$ cat config.mk
export PLATFORM = asap7
export DESIGN_NAME = multi_stepper_ctrl_flat
export DESIGN_NICKNAME = d
export VERILOG_FILES = /design/src/rtl/multi_stepper_ctrl_pkg.sv /design/src/rtl/multi_stepper_ctrl_if.sv /design/src/rtl/multi_stepper_ctrl_stepper_channel.sv /design/src/rtl/multi_stepper_ctrl.sv /design/src/flat_wrapper.sv
export SDC_FILE = /design/constraint.sdc
export NUM_CORES = 1
export LEC_CHECK = 0
export ABC_AREA = 1
export BUFFER_PORTS_ARGS = -buffer_cell BUFx2_ASAP7_75t_R
export CAP_MARGIN = 10
export CORE_AREA = 1 1 15.3 21.1
export CORNER = BC
export DETAILED_ROUTE_END_ITERATION = 10
export DIE_AREA = 0 0 16.3 22.1
export PLACE_DENSITY_LB_ADDON = 0.3
export SYNTH_ARGS = -nofsm -noshare
export SYNTH_HDL_FRONTEND = slang
export SYNTH_SLANG_ARGS = --single-unit
$ cat constraint.sdc
# times in ps, capacitances in fF
create_clock -name clk -period 790 [get_ports clk]
set_clock_uncertainty 10 [all_clocks]
set_input_delay 158 -clock clk [delete_from_list [all_inputs] [get_ports clk]]
set_output_delay 158 -clock clk [all_outputs]
set_load 0.5 [all_outputs]
$ cat src/rtl/multi_stepper_ctrl_pkg.sv
// Shared types and default sizing for the multi-channel stepper controller.
package multi_stepper_ctrl_pkg;
  localparam int DEF_NUM_CH  = 2;
  localparam int DEF_COUNT_W = 16;
  localparam int DEF_WIDTH_W = 16;

  typedef enum logic [1:0] {ST_IDLE, ST_HIGH, ST_LOW} ch_state_e;
endpackage

$ cat src/rtl/multi_stepper_ctrl_if.sv
// Command/status bundle between a motion sequencer (master) and the stepper controller (slave).
interface multi_stepper_ctrl_if
  import multi_stepper_ctrl_pkg::*;
#(
  parameter int NUM_CH  = DEF_NUM_CH,
  parameter int COUNT_W = DEF_COUNT_W,
  parameter int WIDTH_W = DEF_WIDTH_W
);
  logic [NUM_CH-1:0]              trigger;
  logic [NUM_CH-1:0]              abort;
  logic [NUM_CH-1:0][COUNT_W-1:0] pulse_num;
  logic [NUM_CH-1:0][WIDTH_W-1:0] pulse_width;
  logic [NUM_CH-1:0]              dir_in;
  logic [NUM_CH-1:0]              step;
  logic [NUM_CH-1:0]              dir;
  logic [NUM_CH-1:0]              busy;
  logic [NUM_CH-1:0]              done;

  modport master (output trigger, abort, pulse_num, pulse_width, dir_in,
                  input  step, dir, busy, done);
  modport slave  (input  trigger, abort, pulse_num, pulse_width, dir_in,
                  output step, dir, busy, done);
endinterface

$ cat src/rtl/multi_stepper_ctrl_stepper_channel.sv
// One stepper channel: latches a move on trigger, then emits pulse_num square pulses
// of pulse_width ticks high and low each; abort ends the move early.
module stepper_channel
  import multi_stepper_ctrl_pkg::*;
#(
  parameter int COUNT_W = DEF_COUNT_W,
  parameter int WIDTH_W = DEF_WIDTH_W
) (
  input  logic               clk,
  input  logic               reset,
  input  logic               clk_en,
  input  logic               trigger,
  input  logic               abort,
  input  logic [COUNT_W-1:0] pulse_num,
  input  logic [WIDTH_W-1:0] pulse_width,
  input  logic               dir_in,
  output logic               step,
  output logic               dir,
  output logic               busy,
  output logic               done
);
  ch_state_e          state;
  logic               start_pend;
  logic [COUNT_W-1:0] num_q, pcnt, pc_nxt;
  logic [WIDTH_W-1:0] wid_q, phcnt, ph_nxt;
  logic               ph_end;

  // Counters stop at target-1 before the compare, so the increment never wraps.
  assign ph_nxt = phcnt + WIDTH_W'(1);
  assign pc_nxt = pcnt + COUNT_W'(1);
  assign ph_end = (ph_nxt == wid_q);

  always_ff @(posedge clk or posedge reset) begin
    if (reset) begin
      state      <= ST_IDLE;
      start_pend <= 1'b0;
      num_q      <= '0;
      wid_q      <= '0;
      pcnt       <= '0;
      phcnt      <= '0;
      step       <= 1'b0;
      dir        <= 1'b0;
      busy       <= 1'b0;
      done       <= 1'b0;
    end else begin
      done <= 1'b0;
      if (clk_en) begin
        case (state)
          ST_IDLE: begin
            // One tick of IDLE after acceptance gives dir a full cycle of setup before step.
            if (start_pend) begin
              start_pend <= 1'b0;
              state      <= ST_HIGH;
              step       <= 1'b1;
              busy       <= 1'b1;
              phcnt      <= '0;
              pcnt       <= '0;
            end else if (trigger && !abort) begin
              num_q <= pulse_num;
              wid_q <= pulse_width;
              dir   <= dir_in;
              if (pulse_num == '0 || pulse_width == '0) done <= 1'b1;
              else                                      start_pend <= 1'b1;
            end
          end
          ST_HIGH: begin
            if (abort) begin
              state <= ST_IDLE;
              step  <= 1'b0;
              busy  <= 1'b0;
              done  <= 1'b1;
            end else if (ph_end) begin
              state <= ST_LOW;
              step  <= 1'b0;
              phcnt <= '0;
            end else begin
              phcnt <= ph_nxt;
            end
          end
          ST_LOW: begin
            if (abort) begin
              state <= ST_IDLE;
              busy  <= 1'b0;
              done  <= 1'b1;
            end else if (ph_end) begin
              phcnt <= '0;
              pcnt  <= pc_nxt;
              if (pc_nxt == num_q) begin
                state <= ST_IDLE;
                busy  <= 1'b0;
                done  <= 1'b1;
              end else begin
                state <= ST_HIGH;
                step  <= 1'b1;
              end
            end else begin
              phcnt <= ph_nxt;
            end
          end
          default: state <= ST_IDLE;
        endcase
      end
    end
  end
endmodule

$ cat src/rtl/multi_stepper_ctrl.sv
// Array of independent stepper channels; only slices the bus per channel.
module multi_stepper_ctrl
  import multi_stepper_ctrl_pkg::*;
#(
  parameter int NUM_CH  = DEF_NUM_CH,
  parameter int COUNT_W = DEF_COUNT_W,
  parameter int WIDTH_W = DEF_WIDTH_W
) (
  input logic                  clk,
  input logic                  reset,
  input logic                  clk_en,
  multi_stepper_ctrl_if.slave  bus
);
  for (genvar c = 0; c < NUM_CH; c++) begin : g_ch
    stepper_channel #(.COUNT_W(COUNT_W), .WIDTH_W(WIDTH_W)) u_ch (
      .clk        (clk),
      .reset      (reset),
      .clk_en     (clk_en),
      .trigger    (bus.trigger[c]),
      .abort      (bus.abort[c]),
      .pulse_num  (bus.pulse_num[c]),
      .pulse_width(bus.pulse_width[c]),
      .dir_in     (bus.dir_in[c]),
      .step       (bus.step[c]),
      .dir        (bus.dir[c]),
      .busy       (bus.busy[c]),
      .done       (bus.done[c])
    );
  end
endmodule

$ cat src/flat_wrapper.sv
// flat-port wrapper written by rule: the top's interface ports become plain ports
module multi_stepper_ctrl_flat import multi_stepper_ctrl_pkg::*;
#(
  parameter int NUM_CH  = DEF_NUM_CH,
  parameter int COUNT_W = DEF_COUNT_W,
  parameter int WIDTH_W = DEF_WIDTH_W
)
  (clk, reset, clk_en, bus_trigger, bus_abort, bus_pulse_num, bus_pulse_width, bus_dir_in, bus_step, bus_dir, bus_busy, bus_done);
  multi_stepper_ctrl_if #(.NUM_CH(NUM_CH), .COUNT_W(COUNT_W), .WIDTH_W(WIDTH_W)) bus_i ();
  input logic clk;
  input logic reset;
  input logic clk_en;
  input wire logic [$bits(bus_i.trigger)-1:0] bus_trigger;
  input wire logic [$bits(bus_i.abort)-1:0] bus_abort;
  input wire logic [$bits(bus_i.pulse_num)-1:0] bus_pulse_num;
  input wire logic [$bits(bus_i.pulse_width)-1:0] bus_pulse_width;
  input wire logic [$bits(bus_i.dir_in)-1:0] bus_dir_in;
  output wire logic [$bits(bus_i.step)-1:0] bus_step;
  output wire logic [$bits(bus_i.dir)-1:0] bus_dir;
  output wire logic [$bits(bus_i.busy)-1:0] bus_busy;
  output wire logic [$bits(bus_i.done)-1:0] bus_done;
  assign bus_i.trigger = bus_trigger;
  assign bus_i.abort = bus_abort;
  assign bus_i.pulse_num = bus_pulse_num;
  assign bus_i.pulse_width = bus_pulse_width;
  assign bus_i.dir_in = bus_dir_in;
  assign bus_step = bus_i.step;
  assign bus_dir = bus_i.dir;
  assign bus_busy = bus_i.busy;
  assign bus_done = bus_i.done;
  multi_stepper_ctrl #(.NUM_CH(NUM_CH), .COUNT_W(COUNT_W), .WIDTH_W(WIDTH_W)) u_core (.clk(clk), .reset(reset), .clk_en(clk_en), .bus(bus_i));
endmodule
# Word-level counts from Yosys, hierarchy flattened
# Index checks and enable logic that the tools add are counted.
[word_totals] input_bits=73 output_inout_bits=8 ff_bits=142 word_cells=162
[classes] n_addsub=4 n_reduce_logical=34 eq_ne=26 bitwise=2 n_mux=76
[ops] cell="2-to-1 mux 16 bit" count=10
[ops] cell="one-hot mux 16 bit (2 select lines)" count=4
[ops] cell="adder 16 x 1 -> 16 bit (second input constant)" count=4
[ops] cell="equality test 16 bit" count=4
[ops] cell="zero test 16 bit" count=4
[ops] cell="2-to-1 mux 1 bit" count=44
[ops] cell="!= test 2 bit (second input constant)" count=12
[ops] cell="AND reduction 4 bit" count=6
[ops] cell="2-to-1 mux 2 bit" count=10
[ops] cell="!= test 3 bit (second input constant)" count=6
[ops] cell="one-hot mux 1 bit (3 select lines)" count=6
[ops] cell="AND reduction 7 bit" count=2
[ops] cell="one-hot mux 2 bit (3 select lines)" count=2
[ops] cell="AND reduction 6 bit" count=2
[ops] cell="AND reduction 5 bit" count=2
[ops] cell="nonzero test 2 bit" count=4
[ops] cell="nonzero test 3 bit" count=2
[ops] cell="equality test 2 x 1 -> 1 bit (second input constant)" count=2
[ops] cell="equality test 2 bit (second input constant)" count=2
[ops] cell="zero test 2 bit" count=2
[ops] cell="AND reduction 2 bit" count=2
[ops] cell="OR reduction 2 bit" count=2
[ops] cell="logical AND 1 bit" count=2
[ops] cell="zero test 1 bit" count=2
[ops] cell="other kinds (2)" count=4

# Depth between registers and ports, before layout
# Gate-level depths: netlist of the first run.
[depth] depth_word=7 depth_mapped=16 depth_no_buf=16

# Hierarchy
# From an unflattened synthesis of the first run, not the netlist that was laid out.
[hier_totals] cells_unflattened=1161 hier_area_um2=153.454
[modules_own_cells] module="stepper_channel (u_core.g_ch[0].u_ch)" n_inst=1 cells_per_inst=583 seq_area_each_um2=26.915 area_per_inst_um2=77.784
[modules_own_cells] module="stepper_channel (u_core.g_ch[1].u_ch)" n_inst=1 cells_per_inst=578 seq_area_each_um2=26.915 area_per_inst_um2=75.670

# Least setup slack after synthesis of the first run
# No wires, ideal clock.
[synth_timing] path_kind="input to register" from="in clk_en" to="reg u_core.g_ch[0].u_ch.phcnt[11]" t_arrival_ps=381.7 path_stages=10 setup_ps=15.0 n_path_buf=2 slack_ps=383.3 required_ps=765.0 path_cell_list="BUFx2 > INVx1 > NOR2x1 > INVx1 > AO21x1 > AO21x1 > INVx1 > BUFx2 > AND3x1 > AO32x1"
[synth_via] elab_chain_len=1
[synth_rtl] element="from (decl)" line_no="flat_wrapper.sv:12" text="input logic clk_en;"
[synth_rtl] element="AND reduction 4 bit (no source line)"
[synth_rtl] element="to (signal assigned)" line_no="multi_stepper_ctrl_stepper_channel.sv:77" text="phcnt <= ph_nxt;"
[synth_rtl] element="to (signal assigned)" line_no="multi_stepper_ctrl_stepper_channel.sv:97" text="phcnt <= ph_nxt;"
[synth_rtl] element="to (decl)" line_no="multi_stepper_ctrl_stepper_channel.sv:25" text="logic [WIDTH_W-1:0] wid_q, phcnt, ph_nxt;"
# Every way passes these cells.
# A chain may end at the register's enable or synchronous reset.

# Worst setup path after layout of the first run
# Ends and elaborated chain as after synthesis.

==> results by group, run 1 <==
Synth
  – Ys async rst share: 100%
  – Mapped Area: ~150 sq um
  – Syn Area/Cell: 0.131 sq um
  – FF+latch count, synth: ~140
  – Most common cell in the netlist: NAND2x1
  – Total number of yosys warnings: 1
  – Synth unique cells: 37
  – Sequential fraction of the synthesis area: a little over a third
  – Synth area leader: DFFASRHQNx1
  – Synth top area share: 35.0%
  – Synth Instances: about 1200
  – Post-synth top cells: NAND2x1 (185), DFFASRHQNx1 (142), NOR2x1 (142), INVx1 (139), AO21x1 (69)
  – Dominant cells by area after synthesis: DFFASRHQNx1 (35%), NAND2x1 (11%), NOR2x1 (8.1%), OAI21x1 (5.1%), XOR2x2 (4.3%)
  – Most common flop cell mapped by yosys: DFFASRHQNx1

STA
  – Fmax: between 2000 and 2500 MHz
  – Final setup violating endpoints: 0
  – Slew Limit Fails: 0
  – Final Cycle Share: between 50% and 60%
  – Worst-Margin Slew: between 200 and 250 ps
  – Hold Violations, Final: 0
  – Setup TNS Final: 0 ps
  – Min Tclk post-route: roughly 460 ps
  – RSZ-0062 raised after global routing: no
  – Worst rel slew slack: approximately 23%
  – Fin Hold WS: between 30 and 40 ps

Floorplan
  – Die Width: 16.3 um
  – Die H: between 20 and 25 um
  – Row count: between 70 and 80
  – Starting Density: 53.9%
  – Boundary pin count: 81
  – Area of the core: about 280 sq um
  – Die footprint: roughly 360 sq um

Detailed routing
  – Total number of vias: 10298
  – Drt wl/cell: about 1.9 um
  – DR WL M3: roughly 1.6 mm
  – First-pass detailed-route iteration total: 4
  – Antenna Violating Nets Remaining: 0
  – DRC Markers: 0
  – Drt total wl: about 2.9 mm
  – Vias per Instance: approximately 6.8
  – Initial drt markers: between 150 and 200
  – M4 Routed Length: around 220 um
  – WL M2: around 1000 um

Critical path
  – Critical path class: primary input to register
  – Slowest CP cell: INVx1
  – Maximum fanout along the worst path: 36
  – Family with the most delay on the worst path: buffers and inverters
  – Cell-by-cell trace of the critical path: BUFx2 -> INVx1 -> NOR2x1 -> INVx1 -> AO21x1 -> AO21x1 -> INVx1 -> AND3x1 -> AO32x1
  – Max stage delay on crit path: between 70 and 80 ps
  – Critical path data arrival time: ~500 ps
  – CP endpoint kind: register
  – Data required, critical path: around 830 ps
  – Worst path buffer plus inverter count: 4
  – Startpoint Class: primary input
  – Crit-path most repeated cell: INVx1

Flow run
  – Max-Cap Viols: 0

Placement
  – Gpl congestion: 0.587
  – Port Buf Inserts: 80
  – DP Area: between 150 and 200 sq um
  – DP HPWL: 2.26 mm
  – Number of cells in the design after placement: ~1500

Power and ir drop
  – PD cells: approximately 8900 mW/mm^2
  – Worst VDD drop: approximately 2.5 mV
  – Leakage: 86.3 nW

Global route
  – First-pass GRT wire length: 4.72 mm
  – Vias in the first global route: approximately 9800
  – GR Overflow Total: 0
  – GRT Util Overall: 10.2%
  – Largest net degree at the start of global routing: between 90 and 100

Final layout
  – Share of layout cells above drive strength 1: between 10% and 20%
  – Diodes inserted: 0
  – Fin cells: roughly 1500
  – Fin area: about 170 sq um
  – Area Growth Syn to Fin: 11.3%
  – Number of nets in the layout: ~1400

Clocking
  – Num CTS Buffers: 17
  – Hold_buf cts: 0
  – Worst skew pair latency: slightly below 70 ps
  – Post-cts resize count: 0
  – Max Buffers Root-to-Sink: 2
  – CTS tree: built
  – CTS root buf: BUFx4
  – Setup bufs post-CTS: 0
  – Clock slew at reported path FFs: approximately 12 ps
  – Clock H-tree levels: 4
  – Clock sinks: approximately 140

Min path
  – Hold WC Path Type: register to register

Status
  – Status: finished, final reports clean
kinds of logic after synthesis:
group | share of synthesized area (%)
and+or+nand+nor | 32.1
AOI/OAI and AO/OA | 18.8
buffers and inverters | 7.01
DFF | 35.0
xor gates and xnor gates | 6.94
adders and majority gates | 0.0854
other | 0.0285
metal layers:
metal	global-route usage [%]	part of all wire (%)
M7	0	0
M6	0	0
M5	2.58	2.4
M4	2.95	7.6
M3	23.1	56
M2	20.8	34
flip-flops by register name, summed over array words and instances, names as in the netlist:
register and flops:
u_core.g_ch.u_ch.phcnt 32, u_core.g_ch.u_ch.wid_q 32, u_core.g_ch.u_ch.num_q 32, u_core.g_ch.u_ch.pcnt 32, u_core.g_ch.u_ch.done 2, u_core.g_ch.u_ch.start_pend 2, u_core.g_ch.u_ch.state 4, u_core.g_ch.u_ch.dir 2
u_core.g_ch.u_ch.step 2, u_core.g_ch.u_ch.busy 2
per-stage QoR:
| stage | power, W | setup slack (ps) | util [%] |
|---|---|---|---|
| 2_1_floorplan | 0.00120 | 357 | - |
| 3_3_place_gp | 0.00124 | 285 | 58.1 |
| 3_5_place_dp | 0.00125 | 279 | 58.1 |
| 4_1_cts | 0.00152 | 343 | 59.9 |
| 5_1_grt | 0.00157 | 326 | 60.0 |
| 6_report | 0.00151 | 333 | 60.0 |
cell usage in the layout, fill, tap and decap left out, types with 20 or more instances in the layout:
cell type,synthesis,routed
NAND2x1,185,184
NOR2x1,142,142
DFFASRHQNx1,142,142
TIEHIx1,1,142
INVx1,139,138
BUFx2,43,86
AO21x1,69,69
OAI21x1,67,67
AND3x1,53,53
AOI21x1,49,49
XOR2x2,41,41
OA21x2,37,37
NAND3x1,28,28
AND2x2,26,26
OR4x1,24,24
OAI22x1,23,23
XNOR2x2,20,20
power breakdown:
part	total (W)	leakage, nW	internal, W	switching [W]
Combinational	0.000749	66.2	0.000323	0.000426
Sequential	0.000498	15.7	0.000376	0.000122
Clock	0.000267	4.46	0.000161	0.000106
Total	0.00151	86.3	0.000860	0.000655
final cells by class:
| class | count | area, sq um |
|---|---|---|
| Fill cell | 1546 | 114 |
| Multi-Input combinational cell | 833 | 89.0 |
| Sequential cell | 142 | 53.8 |
| Timing Repair Buffer | 83 | 6.44 |
| Inverter | 141 | 6.24 |
| Tie cell | 142 | 6.21 |
| Clock buffer | 27 | 4.62 |
| Tap cell | 148 | 4.32 |
| Clock inverter | 4 | 0.321 |
path summary, 6_finish.rpt:
| check | start | to | slack (ps) | cells past startpoint |
|---|---|---|---|---|
| worst max register to register | u_core.g_ch[1].u_ch.phcnt[0]$_DFFE_PP0P_ | u_core.g_ch[1].u_ch.pcnt[9]$_DFFE_PP0P_ | 386 | 12 |
| worst min register to register | u_core.g_ch[0].u_ch.step$_DFFE_PP0P_ | u_core.g_ch[0].u_ch.step$_DFFE_PP0P_ | 31 | 1 |
| worst max-delay path | clk_en | u_core.g_ch[0].u_ch.phcnt[11]$_DFFE_PP0P_ | 333 | 9 |
| min in group asynchronous | reset | u_core.g_ch[1].u_ch.pcnt[7]$_DFFE_PP0P_ | 95 | 2 |
| worst min-delay path | u_core.g_ch[0].u_ch.step$_DFFE_PP0P_ | u_core.g_ch[0].u_ch.step$_DFFE_PP0P_ | 31 | 1 |
| max in group asynchronous | reset | u_core.g_ch[0].u_ch.pcnt[5]$_DFFE_PP0P_ | 544 | 3 |
(Power assumes the default switching activity.)
==> inputs of run 2 (changes only) <==
==> constraint.sdc (replaced) <==
# times in ps, capacitances in fF
create_clock -name clk -period 400 [get_ports clk]
set_clock_uncertainty 10 [all_clocks]
set_input_delay 80 -clock clk [delete_from_list [all_inputs] [get_ports clk]]
set_output_delay 80 -clock clk [all_outputs]
set_load 0.5 [all_outputs]
==> run 2 against run 1 <==
Net effect:
- sequential share of layout area decreased by 0.25 points
- register-to-register slack lost 350 ps
- sequential power is 97% higher
- via count is 1.2% higher
- sequential cell count unchanged
- wire length rose by 0.76%
- clock power grew 110%
- power is 100% higher
- setup slack worse by 300 ps
- critical endpoint is now u_core.g_ch[0].u_ch.pcnt[0]$_DFFE_PP0P_
- largest cell class unchanged
- largest power group unchanged
==> results by group, run 2 (synthesis gave the netlist of run 1 again) <==
Floorplan
  – Boundary pin count: 81 (unchanged)
  – Area of the core: 285 sq um (unchanged)
  – Die footprint: 360 sq um (unchanged)
  – Starting Density: 53.9% (unchanged)
  – Die H: 22.1 um (unchanged)
  – Row count: 74 (unchanged)
  – Die Width: 16.3 um (unchanged)

Power and ir drop
  – Leakage: 87.5 nW (was 86.3 nW)
  – Total power: 0.00304 W (was 0.00151 W)
  – Worst VDD drop: 5.05 mV (was 2.50 mV)
  – PD cells: 17700 mW/mm^2 (was 8860 mW/mm^2)

Final layout
  – Share of layout cells above drive strength 1: 20.5% (was 19.8%)
  – Commonest non-fill, non-tap cells in the layout: NAND2x1 (184), NOR2x1 (142), DFFASRHQNx1 (142), TIEHIx1 (142), INVx1 (138) (unchanged)
  – Most common cell after layout, fill and taps aside: NAND2x1 (unchanged)
  – Diodes inserted: 0 (unchanged)
  – Fin area: 172 sq um (was 171 sq um)
  – Number of nets in the layout: 1446 (was 1433)
  – Fillers: 1545 (was 1546)
  – Area Growth Syn to Fin: 12.2% (was 11.3%)

Clocking
  – Clock sinks: 142 (unchanged)
  – Num CTS Buffers: 17 (unchanged)
  – Worst skew pair latency: 64 ps (was 67 ps)
  – Post-cts resize count: 0 (unchanged)
  – Clock slew at reported path FFs: 13 ps (was 12 ps)
  – CTS root buf: BUFx4 (unchanged)
  – CTS tree: built (unchanged)
  – Hold_buf cts: 0 (unchanged)
  – Max Buffers Root-to-Sink: 2 (unchanged)
  – Clock H-tree levels: 4 (unchanged)
  – Setup bufs post-CTS: 0 (unchanged)

Critical path
  – Family with the most delay on the worst path: simple AND/OR/NAND/NOR gates (was buffers and inverters)
  – CP endpoint kind: register (unchanged)
  – Crit-path most repeated cell: NAND2x2 (was INVx1)
  – Startpoint Class: register (was primary input)
  – Data required, critical path: 437 ps (was 825 ps)
  – Worst path buffer plus inverter count: 1 (was 4)
  – Critical path class: register to register (was primary input to register)
  – Capturing point of the worst reg2reg path: u_core.g_ch[0].u_ch.pcnt[0]$_DFFE_PP0P_ (was u_core.g_ch[1].u_ch.pcnt[9]$_DFFE_PP0P_)
  – FF-to-FF Start: u_core.g_ch[0].u_ch.phcnt[0]$_DFFE_PP0P_ (was u_core.g_ch[1].u_ch.phcnt[0]$_DFFE_PP0P_)
  – Max stage delay on crit path: 59 ps (was 71 ps)
  – Maximum fanout along the worst path: 27 (was 36)
  – Critical path data arrival time: 401 ps (was 492 ps)
  – R2r setup slk: 36 ps (was 386 ps)
  – Cell-by-cell trace of the critical path: NOR2x2 -> NAND2x2 -> NOR2x2 -> AND2x2 -> AOI21x1 -> INVx1 -> AOI21x1 -> NOR2x1 -> NOR2x1 -> NAND2x2 -> OAI21x1 -> NAND2x2 -> NAND2x1 -> OA21x2 (was BUFx2 -> INVx1 -> NOR2x1 -> INVx1 -> AO21x1 -> AO21x1 -> INVx1 -> AND3x1 -> AO32x1)
  – Worst R2R Path Depth: 14 (was 12)
  – Slowest CP cell: DFFASRHQNx1 (was INVx1)

STA
  – RSZ-0062 raised after global routing: no (unchanged)
  – Final Cycle Share: roughly nine tenths
  – Worst rel slew slack: 53.2% (was 22.8%)
  – Worst-Margin Slew: 150 ps (was 247 ps)
  – Hold Violations, Final: 0 (unchanged)
  – Slew Limit Fails: 0 (unchanged)
  – Final setup violating endpoints: 0 (unchanged)
  – Fmax: around 2700 MHz
  – Min Tclk post-route: ~360 ps
  – Setup TNS Final: 0 ps (unchanged)
  – Fin Hold WS: 20.5 ps (was 31.5 ps)
  – Post-route setup slack: 35.9 ps (was 333 ps)

Placement
  – Port Buf Inserts: 80 (unchanged)
  – Pre-CTS setup slack: 45.3 ps (was 279 ps)
  – DP HPWL: 2.29 mm (was 2.26 mm)
  – Gpl congestion: 0.591 (was 0.587)
  – DP Area: 167 sq um (was 166 sq um)

Global route
  – Largest net degree at the start of global routing: 62 (was 99)
  – GR Overflow Total: 0 (unchanged)
  – Vias in the first global route: 9754 (was 9813)
  – GRT Util Overall: 10.3% (was 10.2%)
  – First-pass GRT wire length: 4.75 mm (was 4.72 mm)

Detailed routing
  – Vias per Instance: 6.81 (was 6.78)
  – Antenna Violating Nets Remaining: 0 (unchanged)
  – M4 Routed Length: 209 um (was 222 um)
  – Initial drt markers: 154 (was 165)
  – Drt total wl: 2.94 mm (was 2.91 mm)
  – WL M2: 1.01 mm (was 998 um)
  – Drt wl/cell: 1.92 um (about the same)
  – Total number of vias: 10419 (was 10298)
  – DRC Markers: 0 (unchanged)
  – DR WL M3: 1.63 mm (was 1.62 mm)
  – Highest routed layer: M5 (unchanged)
  – First-pass detailed-route iteration total: 4 (unchanged)

Min path
  – Hold WC Path Type: primary input to register (was register to register)
  – Min-delay src: bus_pulse_num[30] (was u_core.g_ch[0].u_ch.step$_DFFE_PP0P_)
  – Hold Path Sink: u_core.g_ch[1].u_ch.num_q[14]$_DFFE_PP0P_ (was u_core.g_ch[0].u_ch.step$_DFFE_PP0P_)
  – Hold Path Stages: 2 (was 1)

Status
  – Status: finished, final reports clean (unchanged)

Flow run
  – Max-Cap Viols: 0 (unchanged)
-- run 2: worst max-delay path by stage --
stage | cells past startpoint | from | end
2_1_floorplan | 1 | reset | u_core.g_ch[0].u_ch.busy$_DFFE_PP0P_
3_3_place_gp | 12 | u_core.g_ch[0].u_ch.phcnt[0]$_DFFE_PP0P_ | u_core.g_ch[0].u_ch.pcnt[0]$_DFFE_PP0P_
3_5_place_dp | 13 | u_core.g_ch[0].u_ch.phcnt[0]$_DFFE_PP0P_ | u_core.g_ch[0].u_ch.pcnt[0]$_DFFE_PP0P_
4_1_cts | 13 | u_core.g_ch[0].u_ch.phcnt[0]$_DFFE_PP0P_ | u_core.g_ch[0].u_ch.pcnt[0]$_DFFE_PP0P_
5_1_grt | 14 | u_core.g_ch[0].u_ch.phcnt[0]$_DFFE_PP0P_ | u_core.g_ch[0].u_ch.pcnt[0]$_DFFE_PP0P_
6_report | 14 | u_core.g_ch[0].u_ch.phcnt[0]$_DFFE_PP0P_ | u_core.g_ch[0].u_ch.pcnt[0]$_DFFE_PP0P_
-- run 2: final cells by class --
class	count	area (sq um)	area share, %
Clock buffer	26	4.97	2.88
Clock inverter	3	0.248	0.144
Inverter	141	6.24	3.62
Multi-Input combinational cell	833	89.0	51.7
Sequential cell	142	53.8	31.2
Tap cell	148	4.32	2.50
Tie cell	142	6.21	3.60
Timing Repair Buffer	96	7.52	4.36
-- run 2: where the power goes --
group | leakage (nW) | internal, W | switching (W)
logic | 66.9 | 0.000654 | 0.000854
clock network | 4.84 | 0.000347 | 0.000209
registers | 15.7 | 0.000742 | 0.000238
total | 87.5 | 0.00174 | 0.00130
-- run 2: per-stage QoR --
step,util (%),instances
4_1_cts,60.5,1531
5_1_grt,60.5,1531
6_report,60.5,1531
2_1_floorplan,-,1312
3_3_place_gp,58.7,1502
3_5_place_dp,58.7,1502
-- run 2: routing by layer --
metal	vias up	GRT usage (%)
M7	-	0
M6	0	0
M5	0	3.00
M4	72	2.38
M3	449	23.0
M2	5844	21.5
M1	4054	-
==> inputs of run 3 (changes only) <==
--- a/config.mk
+++ b/config.mk
@@ -6,12 +6,12 @@
 export NUM_CORES = 1
 export LEC_CHECK = 0
 export ABC_AREA = 1
-export BUFFER_PORTS_ARGS = -buffer_cell BUFx2_ASAP7_75t_R
 export CAP_MARGIN = 10
 export CORE_AREA = 1 1 15.3 21.1
 export CORNER = BC
 export DETAILED_ROUTE_END_ITERATION = 10
 export DIE_AREA = 0 0 16.3 22.1
+export DONT_BUFFER_PORTS = 1
 export PLACE_DENSITY_LB_ADDON = 0.3
 export SYNTH_ARGS = -nofsm -noshare
 export SYNTH_HDL_FRONTEND = slang
==> run 3 against run 2 <==
Net effect:
- maximum frequency shrank 0.79%
- cell count fell by 5.1%
- critical endpoint is now u_core.g_ch[0].u_ch.pcnt[2]$_DFFE_PP0P_
- setup slack got worse by 2.9 ps
- largest cell class unchanged
==> results by group, run 3 (synthesis gave the netlist of run 1 again) <==
Critical path
  – Startpoint Class: register (unchanged)
  – Max stage delay on crit path: 59 ps (about the same)
  – CP endpoint kind: register (unchanged)
  – Crit-path most repeated cell: NAND2x2 (unchanged)
  – Maximum fanout along the worst path: 27 (unchanged)
  – Data required, critical path: 437 ps (about the same)
  – Critical path class: register to register (unchanged)
  – Critical path data arrival time: 404 ps (was 401 ps)
  – Cell-by-cell trace of the critical path: NOR2x2 -> NAND2x2 -> NOR2x2 -> AND2x2 -> NOR2x1 -> XOR2x2 -> NAND2x1 -> NOR2x1 -> NAND2x2 -> OAI21x1 -> NAND2x2 -> AO21x2 (was NOR2x2 -> NAND2x2 -> NOR2x2 -> AND2x2 -> AOI21x1 -> INVx1 -> AOI21x1 -> NOR2x1 -> NOR2x1 -> NAND2x2 -> OAI21x1 -> NAND2x2 -> NAND2x1 -> OA21x2)
  – Slowest CP cell: DFFASRHQNx1 (unchanged)

Detailed routing
  – Drt total wl: 2.94 mm (about the same)
  – Initial drt markers: 176 (was 154)
  – Drt wl/cell: 2.02 um (was 1.92 um)
  – First-pass detailed-route iteration total: 4 (unchanged)
  – Antenna Violating Nets Remaining: 0 (unchanged)
  – Vias per Instance: 7.02 (was 6.81)
  – DRC Markers: 0 (unchanged)
  – Total number of vias: 10194 (was 10419)

Power and ir drop
  – Worst VDD drop: 4.19 mV (was 5.05 mV)
  – Leakage: 83.8 nW (was 87.5 nW)
  – PD cells: 17900 mW/mm^2 (was 17700 mW/mm^2)

STA
  – RSZ-0062 raised after global routing: no (unchanged)
  – Post-route setup slack: 33.0 ps (was 35.9 ps)
  – Slew Limit Fails: 0 (unchanged)
  – Hold Violations, Final: 0 (unchanged)
  – Min Tclk post-route: 367 ps (was 364 ps)
  – Setup TNS Final: 0 ps (unchanged)
  – Final Cycle Share: 91.8% (was 91.0%)
  – Final setup violating endpoints: 0 (unchanged)
  – Worst-Margin Slew: 134 ps (was 150 ps)
  – Worst rel slew slack: 58.0% (was 53.2%)
  – Fmax: 2720 MHz (was 2750 MHz)

Final layout
  – Commonest non-fill, non-tap cells in the layout: NAND2x1 (184), NOR2x1 (142), DFFASRHQNx1 (142), TIEHIx1 (142), INVx1 (138) (unchanged)
  – Core Util, Final: 58.4% (was 60.5%)
  – Number of nets in the layout: 1366 (was 1446)
  – Fin cells: 1453 (was 1531)
  – Most common cell after layout, fill and taps aside: NAND2x1 (unchanged)
  – Diodes inserted: 0 (unchanged)
  – Share of layout cells above drive strength 1: 15.7% (was 20.5%)
  – Area Growth Syn to Fin: 8.29% (was 12.2%)

Clocking
  – Num CTS Buffers: 17 (unchanged)
  – CTS root buf: BUFx4 (unchanged)
  – Hold_buf cts: 0 (unchanged)
  – Post-cts resize count: 0 (unchanged)
  – Worst skew pair latency: 63 ps (was 64 ps)
  – Clock H-tree levels: 4 (unchanged)
  – CTS tree: built (unchanged)
  – Max Buffers Root-to-Sink: 2 (unchanged)
  – Clock sinks: 142 (unchanged)
  – Clock slew at reported path FFs: 13 ps (about the same)
  – Setup bufs post-CTS: 0 (unchanged)

Global route
  – Vias in the first global route: 9563 (was 9754)
  – GRT Util Overall: 10.1% (was 10.3%)
  – First-pass GRT wire length: 4.66 mm (was 4.75 mm)
  – Largest net degree at the start of global routing: 60 (was 62)
  – GR Overflow Total: 0 (unchanged)

Floorplan
  – Area of the core: 285 sq um (unchanged)
  – Starting Density: 53.9% (unchanged)
  – Die footprint: 360 sq um (unchanged)
  – Die Width: 16.3 um (unchanged)
  – Row count: 74 (unchanged)
  – Die H: 22.1 um (unchanged)
  – Boundary pin count: 81 (unchanged)

Placement
  – DP HPWL: 2.26 mm (was 2.29 mm)
  – Pre-CTS setup slack: 45.3 ps (about the same)
  – Port Buf Inserts: 0 (was 80)
  – Number of cells in the design after placement: 1422 (was 1502)
  – Gpl congestion: 0.577 (was 0.591)

Flow run
  – Max-Cap Viols: 0 (unchanged)

Status
  – Status: finished, final reports clean (unchanged)

Min path
  – Hold WC Path Type: primary input to register (unchanged)
-- run 3: critical path: cells and delay by family (launching register included) --
kind	cells	cell delay [ps]
xor+xnor	1	23
simple gates	9	195
flops	1	59
compound gates	2	49
-- run 3: per-layer routing --
layer  GRT usage (%)  wire [um]  share of wire (%)  up-vias
M7                 0          0                  0        -
M1                 -          -                  -     3898
M5              3.22        102                3.5        0
M4              2.53        257                8.7       74
M6                 0          0                  0        0
M3              22.9       1610                 55      520
M2              20.3        964                 33     5702
-- run 3: cell type report --
class	count	area (sq um)
clock inverter	7	0.627
inverter	141	6.24
tap	148	4.32
multi-input combinational	833	89.0
tie	142	6.21
timing repair buffer	16	1.69
fill	1556	118
sequential	142	53.8
clock buffer	24	4.40
-- run 3: stage by stage --
step	instance area (sq um)	power [W]	hold slack [ps]
floorplan	160	0.00237	28.1
global placement	161	0.00244	29.9
detailed placement	161	0.00246	30.1
CTS	166	0.00299	1.32
global route	166	0.00309	3.35
finish	166	0.00298	8.73
-- run 3: final timing paths --
check | slack (ps) | to | from | depth (start not counted)
worst min register to register | 30 | u_core.g_ch[0].u_ch.step$_DFFE_PP0P_ | u_core.g_ch[0].u_ch.step$_DFFE_PP0P_ | 1
min in group asynchronous | 21 | u_core.g_ch[0].u_ch.wid_q[5]$_DFFE_PP0P_ | reset | 1
worst min-delay path | 9 | u_core.g_ch[0].u_ch.num_q[12]$_DFFE_PP0P_ | bus_pulse_num[12] | 1
worst max register to register | 33 | u_core.g_ch[0].u_ch.pcnt[2]$_DFFE_PP0P_ | u_core.g_ch[0].u_ch.phcnt[0]$_DFFE_PP0P_ | 12
worst max-delay path | 33 | u_core.g_ch[0].u_ch.pcnt[2]$_DFFE_PP0P_ | u_core.g_ch[0].u_ch.phcnt[0]$_DFFE_PP0P_ | 12
max in group asynchronous | 269 | u_core.g_ch[1].u_ch.step$_DFFE_PP0P_ | reset | 2
-- run 3: report_power, final --
group / leakage (nW) / internal (W) / switching [W]
Clock: 4.57 / 0.000312 / 0.000223
Combinational: 63.5 / 0.000630 / 0.000837
Sequential: 15.7 / 0.000742 / 0.000239
Total: 83.8 / 0.00169 / 0.00130
